==> src/rtl/channelizer_pkg.sv <==
// channelizer_pkg: shared types, defaults and helpers for the channelizer sequencer
package channelizer_pkg;
    localparam int FFT_LEN       = 1024;
    localparam int MAX_AVGS_LOG2 = 16;
    localparam int FRAME_CNT_W   = 32;

    typedef logic [7:0] n_avgs_t;

    typedef enum logic [1:0] {IDLE, SYNC, ACCUM} state_t;

    function automatic n_avgs_t clamp_n_avgs(input n_avgs_t n, input int max_log2);
        return (int'(n) > max_log2) ? n_avgs_t'(max_log2) : n;
    endfunction
endpackage

==> src/rtl/channelizer_result_hs.sv <==
// channelizer_result_hs: holds finished averages for the packetizer and tracks overruns
module channelizer_result_hs #(
    parameter int FRAME_CNT_W = channelizer_pkg::FRAME_CNT_W
) (
    input  logic                   clk,
    input  logic                   rst,
    input  logic                   dp_valid,
    input  logic                   pkt_ready,
    input  logic                   err_clr,
    output logic                   pkt_valid,
    output logic [FRAME_CNT_W-1:0] pkt_seq,
    output logic                   overflow
);
    logic                   pkt_valid_q, pkt_valid_d, overflow_q, overflow_d, accept;
    logic [FRAME_CNT_W-1:0] seq_q, seq_d;

    // A new result is offered unless one is already waiting unaccepted; then it is dropped and flagged
    always_comb begin
        accept      = pkt_valid_q & pkt_ready;
        pkt_valid_d = dp_valid | (pkt_valid_q & ~accept);
        seq_d       = accept ? seq_q + FRAME_CNT_W'(1) : seq_q;
        overflow_d  = (dp_valid & pkt_valid_q & ~pkt_ready) | (overflow_q & ~err_clr);
    end

    // Handshake state register
    always_ff @(posedge clk) begin
        if (rst) begin
            pkt_valid_q <= 1'b0;
            seq_q       <= '0;
            overflow_q  <= 1'b0;
        end else begin
            pkt_valid_q <= pkt_valid_d;
            seq_q       <= seq_d;
            overflow_q  <= overflow_d;
        end
    end

    assign pkt_valid = pkt_valid_q;
    assign pkt_seq   = seq_q;
    assign overflow  = overflow_q;
endmodule

==> src/rtl/channelizer_ctrl.sv <==
// channelizer_ctrl: frame/average sequencer driving the averaging datapath strobes
module channelizer_ctrl #(
    parameter int FFT_LEN       = channelizer_pkg::FFT_LEN,
    parameter int MAX_AVGS_LOG2 = channelizer_pkg::MAX_AVGS_LOG2,
    parameter int FRAME_CNT_W   = channelizer_pkg::FRAME_CNT_W
) (
    input  logic                   clk,
    input  logic                   rst,
    input  logic                   enable,
    input  logic                   cfg_wr,
    input  logic [7:0]             cfg_n_avgs,
    input  logic                   fft_valid,
    input  logic                   fft_last,
    output logic                   acc_en,
    output logic                   acc_first,
    output logic                   acc_dump,
    input  logic                   dp_valid,
    output logic                   pkt_valid,
    input  logic                   pkt_ready,
    output logic [FRAME_CNT_W-1:0] pkt_seq,
    output logic [7:0]             active_n_avgs,
    output logic                   sync_err,
    output logic                   overflow,
    input  logic                   err_clr
);
    import channelizer_pkg::*;

    localparam int SW = $clog2(FFT_LEN);
    localparam int FW = MAX_AVGS_LOG2 + 1;
    localparam logic [SW-1:0] SAMP_MAX = SW'(FFT_LEN - 1);
    localparam logic [SW-1:0] SAMP_ONE = SW'(1);
    localparam logic [FW-1:0] FRM_ONE  = FW'(1);

    state_t        state_q, state_d;
    logic [SW-1:0] samp_cnt_q, samp_cnt_d;
    logic [FW-1:0] frm_cnt_q, frm_cnt_d, frm_tgt;
    n_avgs_t       active_q, active_d, pend_q, pend_d;
    logic          pend_vld_q, pend_vld_d, sync_err_q, sync_err_d;
    logic          bad, boundary;

    // Strobes are zero-latency; a misaligned frame edge suppresses the dump it would have produced
    always_comb begin
        frm_tgt   = (FRM_ONE << active_q) - FRM_ONE;
        acc_en    = fft_valid & (state_q == ACCUM);
        bad       = acc_en & (fft_last ? samp_cnt_q != SAMP_MAX : samp_cnt_q == SAMP_MAX);
        acc_first = acc_en & (frm_cnt_q == '0);
        acc_dump  = acc_en & fft_last & (frm_cnt_q == frm_tgt) & ~bad;
    end

    // Frame FSM; boundary marks the cycle where frm_cnt returns to 0 and pending config may apply
    always_comb begin
        state_d    = state_q;
        samp_cnt_d = samp_cnt_q;
        frm_cnt_d  = frm_cnt_q;
        boundary   = 1'b0;
        case (state_q)
            IDLE: if (enable) state_d = SYNC;
            SYNC: if (fft_valid & fft_last) begin
                state_d    = ACCUM;
                samp_cnt_d = '0;
                frm_cnt_d  = '0;
                boundary   = 1'b1;
            end
            ACCUM: if (bad) state_d = SYNC;
            else if (acc_en) begin
                samp_cnt_d = samp_cnt_q + SAMP_ONE;
                if (fft_last) begin
                    frm_cnt_d = acc_dump ? '0 : frm_cnt_q + FRM_ONE;
                    boundary  = acc_dump;
                    if (!enable) state_d = IDLE;
                end
            end
            default: state_d = IDLE;
        endcase
        pend_d     = cfg_wr ? clamp_n_avgs(cfg_n_avgs, MAX_AVGS_LOG2) : pend_q;
        pend_vld_d = cfg_wr | (pend_vld_q & ~boundary);
        active_d   = (boundary & pend_vld_q & ~cfg_wr) ? pend_q : active_q;
        sync_err_d = bad | (sync_err_q & ~err_clr);
    end

    // Sequencer state register
    always_ff @(posedge clk) begin
        if (rst) begin
            state_q    <= IDLE;
            samp_cnt_q <= '0;
            frm_cnt_q  <= '0;
            active_q   <= '0;
            pend_q     <= '0;
            pend_vld_q <= 1'b0;
            sync_err_q <= 1'b0;
        end else begin
            state_q    <= state_d;
            samp_cnt_q <= samp_cnt_d;
            frm_cnt_q  <= frm_cnt_d;
            active_q   <= active_d;
            pend_q     <= pend_d;
            pend_vld_q <= pend_vld_d;
            sync_err_q <= sync_err_d;
        end
    end

    assign active_n_avgs = active_q;
    assign sync_err      = sync_err_q;

    channelizer_result_hs #(.FRAME_CNT_W(FRAME_CNT_W)) u_hs (
        .clk       (clk),
        .rst       (rst),
        .dp_valid  (dp_valid),
        .pkt_ready (pkt_ready),
        .err_clr   (err_clr),
        .pkt_valid (pkt_valid),
        .pkt_seq   (pkt_seq),
        .overflow  (overflow)
    );
endmodule

==> config.mk <==
export PLATFORM = asap7
export DESIGN_NAME = channelizer_ctrl
export DESIGN_NICKNAME = d
export VERILOG_FILES = /design/src/rtl/channelizer_pkg.sv /design/src/rtl/channelizer_result_hs.sv /design/src/rtl/channelizer_ctrl.sv
export SDC_FILE = /design/constraint.sdc
export NUM_CORES = 1
export LEC_CHECK = 0
export BUFFER_PORTS_ARGS = -buffer_cell BUFx2_ASAP7_75t_R
export CAP_MARGIN = 20
export CORE_ASPECT_RATIO = 1.75
export CORE_MARGIN = 3
export CORE_UTILIZATION = 53
export CORNER = WC
export CTS_BUF_LIST = BUFx2_ASAP7_75t_R BUFx4_ASAP7_75t_R BUFx8_ASAP7_75t_R
export CTS_CLUSTER_SIZE = 20
export DETAILED_ROUTE_END_ITERATION = 10
export PLACE_DENSITY = 0.76
export SETUP_SLACK_MARGIN = 5.0
export SLEW_MARGIN = 20
export SYNTH_ARGS = -nofsm -noshare
export SYNTH_HDL_FRONTEND = slang
export SYNTH_SLANG_ARGS = --single-unit
==> constraint.sdc <==
# times in ps, capacitances in fF
create_clock -name clk -period 770 [get_ports clk]
set_input_delay 154 -clock clk [delete_from_list [all_inputs] [get_ports clk]]
set_output_delay 154 -clock clk [all_outputs]
set_load 1 [all_outputs]
==> flow_metrics.env, run 1 <==
export IMPL_status="finished, final reports clean"
export IMPL_grt_max_degree=46
export IMPL_yosysTopAreaCell="DFFHQNx1"
export IMPL_clockBufferDepth=2
export IMPL_port_buffers=59
export IMPL_nets=576
export IMPL_cp_depth=7
export IMPL_max_slew_worst_pin_slew_ps=225
export IMPL_cts_htree_levels=3
export IMPL_overflow=0
export IMPL_layout_commonest_cell="DFFHQNx1"
export IMPL_finalCritPeriodShare_pct=97.0
export IMPL_synth_area_leaders="DFFHQNx1 (35%), AND3x1 (5.8%), OR3x1 (5.1%)"
export IMPL_ctsRootBufferMaster="BUFx4"
export IMPL_ys_warn_count=1
export IMPL_postCtsHoldBufs=0
export IMPL_vdd_drop_max_mv=0.763
export IMPL_io_pins=63
export IMPL_startpoint_type="flip-flop"
export IMPL_r2r_cells=8
export IMPL_rows=52
export IMPL_path_delay_family="simple AND/OR/NAND/NOR gates"
export IMPL_wl_m4_um=162
export IMPL_cp_data_required_time_ps=616
export IMPL_slowest_delay_ps=137
export IMPL_rsz0062_at_grt="no"
export IMPL_relSlewSlack_pct=29.8
export IMPL_grt_pass1_vias=4488
export IMPL_crit_chain="BUFx2 > OR2x2 > OR3x1 > AND5x1 > AND5x1 > AND5x1 > BUFx2"
export IMPL_setup_viol=0
export IMPL_wl_m2_um=413
export IMPL_dr_wl_m3_um=747
export IMPL_yosysSeqAreaShare_pct=34.6
export IMPL_hold_viol=0
export IMPL_area_growth_pct=11.5
export IMPL_grt_pass1_wl_mm=2.17
export IMPL_netlist_area_um2=63.2
export IMPL_synth_fa_ha_area_share_pct=0.207
export IMPL_worstSetupPathType="reg -> out"
export IMPL_hpwl_mm=1.13
export IMPL_vias=4539
export IMPL_die_x_um=14.3
export IMPL_worstPathBufferInverterCount=2
export IMPL_worstPathArrival_ps=593
export IMPL_synth_area_per_cell_um2=0.124
export IMPL_seqCellArea_um2=21.9
export IMPL_p_per_area_nw_per_um2=2370
export IMPL_drive_gt1_share_pct=33.2
export IMPL_dpl_cell_area_um2=68.8
export IMPL_floorplan_core_area_um2=115
export IMPL_synth_cell_types=34
export IMPL_end_kind="primary output"
export IMPL_p_total_mw=0.167
export IMPL_wl_per_cell_um=2.11
export IMPL_fmax_mhz=1340
export IMPL_layout_common_cells="DFFHQNx1 (74), INVx1 (64), BUFx2 (64), AND3x1 (42), OR3x1 (37)"
export IMPL_multiInputGateArea_um2=36.4
export IMPL_yosys_area_share_simple_pct=35.4
export IMPL_antenna_left=0
export IMPL_fin_tns_setup_ps=0
export IMPL_cts_sinks=75
export IMPL_slew_viol_final=0
export IMPL_synth_top_area_share_pct=34.6
export IMPL_ys_ff_latch=75
export IMPL_synth_comb_area_leader="simple AND/OR/NAND/NOR gates"
export IMPL_initial_utilization_pct=54.9
export IMPL_cts_setup_buffers=0
export IMPL_numCtsBuffers=9
export IMPL_whs_path_depth=2
export IMPL_drt_initial_drc_count=96
export IMPL_rrSetupSlack_ps=155
export IMPL_finalCriticalPeriod_ps=747
export IMPL_die_area_um2=292
export IMPL_globalRouteTotalUtil_pct=5.74
export IMPL_cp_max_fo=10
export IMPL_die_h_um=20.5
export IMPL_skew_ps=7.18
export IMPL_leakage_nw=965
export IMPL_hold_path_class="in -> reg"
export IMPL_synth_xor_area_share_pct=8.69
export IMPL_postLayoutCellArea_um2=70.6
export IMPL_clk_pin_slew_ps=36
export IMPL_drc=0
export IMPL_path_common_cell="AND5x1"
export IMPL_antenna_cells=0
export IMPL_synth_compound_area_share_pct=13.1
export IMPL_place_congestion=0.601
export IMPL_drt_total_wl_mm=1.41
export IMPL_fillers=610
export IMPL_cp_slowest_cell="DFFHQNx1"
export IMPL_syn_inst=512
export IMPL_clkLatencyLatePin_ps=92
export IMPL_maxCapViolCount=0
export IMPL_cts_tree="built"
export IMPL_drt_pass1_iter_count=4
export IMPL_vias_per_cell=6.79
[power breakdown]
group          switching [mW]  internal, mW  total, mW
logic                 0.00830       0.00754     0.0166
clock network          0.0312        0.0259     0.0571
registers             0.00172        0.0915     0.0934
[logic make-up after synthesis]
group / after synthesis
and+or+nand+nor: 239
xor gates and xnor gates: 34
adders and majority gates: 1
DFF: 75
other: 1
buffers and inverters: 95
AOI/OAI and AO/OA: 67
[stage by stage]
stage          cells  hold slack, ps  util (%)  setup slack, ps
6_report         668            93.6      61.2             23.1
5_1_grt          668            90.9      61.2             7.31
4_1_cts          668            92.3      61.2             26.8
3_5_place_dp     652            95.2      59.7              113
3_3_place_gp     652            93.8      59.7              120
2_1_floorplan    514            88.8         -              172
[cell usage after synthesis (all sizes together)]
master	count
AO21	11
INV	66
OA21	11
XNOR2	22
AO221	1
MAJ	1
AO22	5
AO32	7
AO211	6
AND2	35
NAND2	31
NOR3	2
OA22	1
BUF	29
AND4	7
OR4	31
AND5	8
TIELO	1
OA211	5
AND3	42
OR5	12
OAI21	13
OR2	14
AOI211	2
OR3	37
XOR2	12
AOI21	5
DFFHQN	75
NOR2	18
NAND3	2
[per-layer routing]
layer	vias up	GRT usage (%)	part of all wire, %
M1	1851	-	-
M2	2405	8.65	29
M3	220	13.1	53
M4	63	3.40	12
M5	0	2.70	6.0
M6	0	0	0
M7	-	0	0
[flip-flops by register name, summed over array words and instances (netlist names)]
signal and flops:
u_hs.overflow 1, pend_vld_q 1, frm_cnt_q 17, pend_q 5, samp_cnt_q 10, sync_err 1, state_q 2, active_n_avgs 5
u_hs.pkt_seq 32, u_hs.pkt_valid 1
[timing repair]
| action | in CTS | in global routing |
|---|---|---|
| resized for setup | 0 | 2 |
| hold endpoints to repair | 0 | 0 |
| endpoints found under the setup margin | 0 | 1 |
[worst paths after layout]
kind | start | endpoint
max reg2reg | active_n_avgs[2]$_SDFFE_PP0P_ | pend_vld_q$_SDFF_PP0_
min reg2reg | pend_q[4]$_SDFFE_PP0P_ | pend_q[4]$_SDFFE_PP0P_
min | rst | u_hs.pkt_seq[26]$_SDFFE_PP0P_
max | active_n_avgs[3]$_SDFFE_PP0P_ | acc_dump
[layout make-up]
cell class	count	share of cell area, %
multi-input cells	341	51.5
flip-flops and latches	75	31.0
repair buffers	63	6.51
well taps	104	4.30
inverters	66	4.13
clock buffers	12	1.90
clock inverters	4	0.413
tie cells	3	0.186
Power figures use the tool's default switching activity.
==> run 2: changes to the inputs <==
--- a/config.mk
+++ b/config.mk
@@ -14,9 +14,11 @@
 export CTS_BUF_LIST = BUFx2_ASAP7_75t_R BUFx4_ASAP7_75t_R BUFx8_ASAP7_75t_R
 export CTS_CLUSTER_SIZE = 20
 export DETAILED_ROUTE_END_ITERATION = 10
-export PLACE_DENSITY = 0.76
+export PLACE_DENSITY = 0.75
 export SETUP_SLACK_MARGIN = 5.0
 export SLEW_MARGIN = 20
 export SYNTH_ARGS = -nofsm -noshare
 export SYNTH_HDL_FRONTEND = slang
+export SYNTH_HIERARCHICAL = 1
+export SYNTH_MINIMUM_KEEP_SIZE = 0
 export SYNTH_SLANG_ARGS = --single-unit
==> run 2 against run 1 <==
Clock-buffer cell count fell by 1. Global-route usage down 0.095 points. Core utilization fell by 1.2 points. Cell count up 1.3%. Critical endpoint unchanged.
==> flow_metrics.env, run 2 <==
export IMPL_fmax_mhz=1340
export IMPL_synth_top_area_share_pct=33.8
export IMPL_drt_total_wl_mm=1.43
export IMPL_skew_ps=7.53
export IMPL_worstPathArrival_ps=595
export IMPL_drt_initial_drc_count=133
export IMPL_port_buffers=59
export IMPL_maxCapViolCount=0
export IMPL_antenna_cells=0
export IMPL_finalCriticalPeriod_ps=749
export IMPL_grt_pass1_vias=4542
export IMPL_die_h_um=20.6
export IMPL_vias_per_cell=7.12
export IMPL_slew_viol_final=0
export IMPL_cts_sinks=75
export IMPL_place_congestion=0.598
export IMPL_layout_common_cells="DFFHQNx1 (74), INVx1 (66), BUFx2 (62), OR3x1 (45), AND3x1 (33)"
export IMPL_synth_area_leaders="DFFHQNx1 (34%), OR3x1 (6.1%), XNOR2x2 (5.4%)"
export IMPL_ys_warn_count=33
export IMPL_synth_compound_area_share_pct=15.1
export IMPL_clockBufferDepth=2
export IMPL_ys_ff_latch=75
export IMPL_relSlewSlack_pct=42.3
export IMPL_layout_commonest_cell="DFFHQNx1"
export IMPL_die_x_um=14.4
export IMPL_synth_area_per_cell_um2=0.124
export IMPL_syn_inst=521
export IMPL_startpoint_type="flip-flop"
export IMPL_dp_cells=661
export IMPL_cp_data_required_time_ps=616
export IMPL_leakage_nw=979
export IMPL_rsz0062_at_grt="no"
export IMPL_synth_most_common_cell="DFFHQNx1"
export IMPL_nets=583
export IMPL_grt_max_degree=23
export IMPL_fillers=666
export IMPL_floorplan_core_area_um2=119
export IMPL_grt_pass1_wl_mm=2.22
export IMPL_antenna_left=0
export IMPL_synth_cell_types=40
export IMPL_rows=53
export IMPL_cts_htree_levels=3
export IMPL_globalRouteTotalUtil_pct=5.64
export IMPL_yosysTopAreaCell="DFFHQNx1"
export IMPL_wl_per_cell_um=2.11
export IMPL_synth_fa_ha_area_share_pct=0
export IMPL_synth_comb_area_leader="simple AND/OR/NAND/NOR gates"
export IMPL_cts_setup_buffers=0
export IMPL_synth_xor_area_share_pct=7.70
export IMPL_end_kind="primary output"
export IMPL_largest_reg_flops=32
export IMPL_drt_pass1_iter_count=4
export IMPL_vdd_drop_max_mv=0.837
export IMPL_stdcell_count=677
export IMPL_cp_max_fo=16
export IMPL_vias=4821
export IMPL_clkLatencyLatePin_ps=93
export IMPL_async_flop_share_pct=0
export IMPL_p_per_area_nw_per_um2=2290
export IMPL_ctsRootBufferMaster="BUFx4"
export IMPL_setup_viol=0
export IMPL_hpwl_mm=1.13
export IMPL_status="finished, final reports clean"
export IMPL_cts_tree="built"
export IMPL_max_slew_worst_pin_slew_ps=185
export IMPL_drc=0
export IMPL_overflow=0
export IMPL_yosysSeqAreaShare_pct=33.8
export IMPL_netlist_area_um2=64.8
export IMPL_io_pins=63
export IMPL_die_area_um2=296
export IMPL_area_growth_pct=10.3
export IMPL_initial_utilization_pct=54.4
export IMPL_worstSetupPathType="reg -> out"
export IMPL_finalCritPeriodShare_pct=97.2
export IMPL_fin_tns_setup_ps=0
export IMPL_yosys_top_cells_count="DFFHQNx1 (75), INVx1 (66), OR3x1 (45)"
export IMPL_hold_viol=0
export IMPL_clk_pin_slew_ps=39
export IMPL_numCtsBuffers=9
export IMPL_hold_path_class="in -> reg"
export IMPL_drive_gt1_share_pct=33.8
export IMPL_synth_top_flop_cell="DFFHQNx1"
export IMPL_yosys_area_share_simple_pct=34.6
[run 2: changes by cell type in the layout (fill, tap and decap cells not counted), moves of 5 or more]
cell | before | now
AND4x1 | 7 | 15
OR3x1 | 37 | 45
AND3x1 | 42 | 33
AO211x2 | 6 | 0
OAI21x1 | 13 | 24
AND5x1 | 8 | 2
NOR2x1 | 18 | 23
NAND2x1 | 30 | 18
OA221x2 | 0 | 5
OR4x2 | 0 | 8
AO32x1 | 7 | 2
AND2x2 | 34 | 27
[run 2: timing repair]
action                                  4_1_cts  5_1_grt
resized for setup                             0        1
endpoints found under the setup margin        0        1
hold buffers                                  0        0
hold endpoints to repair                      0        0
[run 2: worst max-delay path, stage by stage (launching register included)]
cell and delay (ps):
DFFHQNx1 152, OA211x2 99, OR2x2 40, XNOR2x2 39, OR4x1 59, OR4x1 66, INVx1 16, BUFx2 28
[run 2: where the power goes]
| group | total (mW) | switching [mW] | internal [mW] |
|---|---|---|---|
| registers | 0.0925 | 0.00120 | 0.0911 |
| clock network | 0.0593 | 0.0334 | 0.0259 |
| logic | 0.0118 | 0.00609 | 0.00493 |
[run 2: path summary, 6_finish.rpt]
check / from / depth (start not counted) / slack (ps) / endpoint
worst max register to register: active_n_avgs[2]$_SDFFE_PP0P_ / 7 / 158 / active_n_avgs[1]$_SDFFE_PP0P_
worst max-delay path: active_n_avgs[2]$_SDFFE_PP0P_ / 7 / 21 / acc_dump
worst min register to register: pend_q[4]$_SDFFE_PP0P_ / 1 / 90 / pend_q[4]$_SDFFE_PP0P_
worst min-delay path: cfg_n_avgs[0] / 3 / 88 / pend_q[0]$_SDFFE_PP0P_
[run 2: layout make-up]
class                      count  area (um^2)  area share [%]
multi-input combinational    348         37.2            52.0
sequential                    75         21.9            30.6
timing repair buffer          62         4.52            6.32
tap                          106         3.09            4.32
inverter                      67         2.95            4.12
clock buffer                  11         1.27            1.77
clock inverter                 5        0.437           0.612
tie                            3        0.131           0.184
[run 2: logic make-up (layout without fill, tap and decap cells)]
group | Yosys count | count (layout)
AO/OA/AOI/OAI | 81 | 81
XOR/XNOR | 31 | 31
buffers and inverters | 97 | 145
AND/OR/NAND/NOR | 236 | 236
flip-flops | 75 | 75
other | 1 | 3
[run 2: stage by stage]
stage	util [%]	setup WS [ps]	total power, mW	cell area, um^2	hold WS, ps
3_5_place_dp	58.6	116	0.108	69.8	89.9
2_1_floorplan	-	210	0.106	64.9	83.3
4_1_cts	60.0	5.76	0.164	71.5	85.6
3_3_place_gp	58.6	120	0.108	69.8	90.4
6_report	60.1	21.2	0.164	71.5	88.5
5_1_grt	60.1	7.20	0.168	71.5	84.0
[run 2: metal layers]
layer | part of all wire (%) | track usage (%) | wire length (um) | up-vias
M3 | 53 | 12.5 | 753 | 282
M6 | 0 | 0 | 0 | 0
M2 | 31 | 9.47 | 439 | 2551
M1 | - | - | - | 1914
M5 | 5.4 | 2.30 | 77 | 2
M7 | 0 | 0 | 0 | -
M4 | 11 | 3.10 | 156 | 72
==> run 3: changes to the inputs <==
--- a/config.mk
+++ b/config.mk
@@ -9,12 +9,13 @@
 export CAP_MARGIN = 20
 export CORE_ASPECT_RATIO = 1.75
 export CORE_MARGIN = 3
-export CORE_UTILIZATION = 53
+export CORE_UTILIZATION = 60
 export CORNER = WC
 export CTS_BUF_LIST = BUFx2_ASAP7_75t_R BUFx4_ASAP7_75t_R BUFx8_ASAP7_75t_R
 export CTS_CLUSTER_SIZE = 20
 export DETAILED_ROUTE_END_ITERATION = 10
-export PLACE_DENSITY = 0.75
+export PLACE_DENSITY = 0.84
+export REMOVE_ABC_BUFFERS = 1
 export SETUP_SLACK_MARGIN = 5.0
 export SLEW_MARGIN = 20
 export SYNTH_ARGS = -nofsm -noshare
==> constraint.sdc (replaced) <==
# times in ps, capacitances in fF
create_clock -name clk -period 770 [get_ports clk]
set_input_delay 38.5 -clock clk [delete_from_list [all_inputs] [get_ports clk]]
set_output_delay 38.5 -clock clk [all_outputs]
set_load 1 [all_outputs]
==> run 3 against run 2 <==
Global-route usage grew 0.69 points. Cell count grew 0.15%. Register-to-register slack lost 28 ps. Die area shrank 7.6%. Worst setup slack gained 92 ps. Clock-buffer cell count is the same. Non-clock buffer count grew 7. Worst hold slack lost 84 ps. Flip-flop and latch count is the same. Sequential power is essentially flat. Maximum frequency grew 14%. Largest cell class unchanged.
==> flow_metrics.env, run 3 (same netlist as run 2, synthesis figures left out) <==
export IMPL_cts_htree_levels=3
export IMPL_antenna_left=0
export IMPL_finalCriticalPeriod_ps=657
export IMPL_fin_tns_setup_ps=0
export IMPL_layout_common_cells="DFFHQNx1 (75), BUFx2 (71), INVx1 (66), OR3x1 (45), AND3x1 (33)"
export IMPL_die_area_um2=274
export IMPL_clkLatencyLatePin_ps=92
export IMPL_port_buffers=59
export IMPL_slowest_delay_ps=161
export IMPL_wl_per_cell_um=2.18
export IMPL_die_x_um=13.9
export IMPL_nets=590
export IMPL_cts_setup_buffers=0
export IMPL_max_slew_worst_pin_slew_ps=222
export IMPL_drt_total_wl_mm=1.48
export IMPL_p_comb_share_pct=7.9
export IMPL_final_util_pct=67.6
export IMPL_r2r_cells=7
export IMPL_p_total_mw=0.156
export IMPL_maxCapViolCount=0
export IMPL_rows=50
export IMPL_vias=4985
export IMPL_relSlewSlack_pct=30.7
export IMPL_drt_pass1_iter_count=4
export IMPL_overflow=0
export IMPL_grt_max_degree=30
export IMPL_layout_commonest_cell="DFFHQNx1"
export IMPL_finalCritPeriodShare_pct=85.3
export IMPL_cp_max_fo=17
export IMPL_hold_viol=0
export IMPL_startpoint_type="flip-flop"
export IMPL_clk_pin_slew_ps=35
export IMPL_drc=0
export IMPL_fmax_mhz=1520
export IMPL_r2r_end="active_n_avgs[2]$_SDFFE_PP0P_"
export IMPL_power_frac_clock_pct=32.8
export IMPL_place_congestion=0.603
export IMPL_globalRouteTotalUtil_pct=6.33
export IMPL_whs_path_depth=4
export IMPL_numCtsBuffers=9
export IMPL_rsz0062_at_grt="no"
export IMPL_internal_power_mw=0.117
export IMPL_io_pins=63
export IMPL_floorplan_core_area_um2=106
export IMPL_cp_slowest_cell="DFFHQNx1"
export IMPL_p_switching_mw=0.0385
export IMPL_setup_viol=0
export IMPL_worstSetupPathType="reg -> out"
export IMPL_vdd_drop_max_mv=0.689
export IMPL_slew_viol_final=0
export IMPL_grt_pass1_wl_mm=2.29
export IMPL_path_common_cell="OR4x1"
export IMPL_clockBufferDepth=2
export IMPL_drt_initial_drc_count=122
export IMPL_hold_path_class="in -> reg"
export IMPL_cts_tree="built"
export IMPL_crit_chain="OA211x2 > OR2x2 > XNOR2x2 > OR4x1 > OR4x1 > INVx1 > BUFx2"
export IMPL_vias_per_cell=7.35
export IMPL_drive_gt1_share_pct=34.4
export IMPL_antenna_cells=0
export IMPL_leakage_nw=978
export IMPL_fillers=559
export IMPL_cp_data_required_time_ps=732
export IMPL_grt_pass1_vias=4707
export IMPL_rrSetupSlack_ps=130
export IMPL_worstPathArrival_ps=619
export IMPL_p_per_area_nw_per_um2=2190
export IMPL_worst_hold_path_endpoint="pend_q[3]$_SDFFE_PP0P_"
export IMPL_end_kind="primary output"
export IMPL_largest_reg_flops=32
export IMPL_pwr_share_seq_pct=59.2
export IMPL_skew_ps=5.93
export IMPL_p_sw_share_pct=24.6
export IMPL_worstHoldStart="cfg_n_avgs[3]"
export IMPL_status="finished, final reports clean"
export IMPL_hpwl_mm=1.18
export IMPL_r2r_start="active_n_avgs[4]$_SDFFE_PP0P_"
export IMPL_area_growth_pct=10.4
export IMPL_cts_sinks=75
export IMPL_die_h_um=19.7
export IMPL_ctsRootBufferMaster="BUFx4"
export IMPL_initial_utilization_pct=61.3
[run 3: how the worst max path moves through the flow]
stage	startpoint	slack, ps	depth (start not counted)	to
after global placement	active_n_avgs[4]$_SDFFE_PP0P_	155	7	active_n_avgs[3]$_SDFFE_PP0P_
after detailed placement	active_n_avgs[4]$_SDFFE_PP0P_	145	7	active_n_avgs[0]$_SDFFE_PP0P_
after global routing	active_n_avgs[4]$_SDFFE_PP0P_	88	7	acc_dump
after CTS	active_n_avgs[4]$_SDFFE_PP0P_	111	7	acc_dump
final	active_n_avgs[4]$_SDFFE_PP0P_	113	7	acc_dump
after floorplan	active_n_avgs[4]$_SDFFE_PP0P_	185	7	active_n_avgs[0]$_SDFFE_PP0P_
[run 3: worst max-delay path: cells and delay by family (launching register included)]
family | cells | cell delay [ps]
simple gates | 3 | 167
xor+xnor | 1 | 40
compound gates | 1 | 109
buf+inv | 2 | 50
flops | 1 | 161
[run 3: layout make-up]
cell class,count,area [um^2],area share [%]
clock buffers,11,1.06,1.49
clock inverters,5,0.350,0.489
inverters,67,2.95,4.12
multi-input cells,348,37.2,52.0
flip-flops and latches,75,21.9,30.6
well taps,100,2.92,4.08
tie cells,3,0.131,0.184
repair buffers,69,5.03,7.04
[run 3: what timing repair did]
item,in CTS,in global routing
hold buffers,8,0
resized for setup,0,0
hold endpoints to repair,8,0
[run 3: stage by stage]
stage | cell area [um^2] | hold WS [ps] | setup WS (ps) | instances
6_report | 71.5 | 4.53 | 113 | 678
3_3_place_gp | 69.5 | 77.2 | 155 | 654
5_1_grt | 71.5 | 0.477 | 87.5 | 678
4_1_cts | 71.5 | 2.40 | 111 | 678
2_1_floorplan | 62.1 | 32.3 | 185 | 493
3_5_place_dp | 69.5 | 78.4 | 145 | 654
[run 3: layer usage]
layer  share of wire [%]  vias up  wire length, um  track usage, %
M1                     -     1928                -               -
M2                    28     2666              414            9.63
M3                    56      308              822            15.2
M4                    11       83              162            3.19
M5                   5.1        0               76            2.46
M6                     0        0                0               0
M7                     0        -                0               0
[run 3: power groups by stage]
stage	sequential (mW)	combinational, mW	clock [mW]
6_report	0.0926	0.0124	0.0514
2_1_floorplan	0.0961	0.00815	0
4_1_cts	0.0926	0.0123	0.0515
5_1_grt	0.0926	0.0129	0.0545
3_3_place_gp	0.0963	0.0116	0
3_5_place_dp	0.0963	0.0117	0
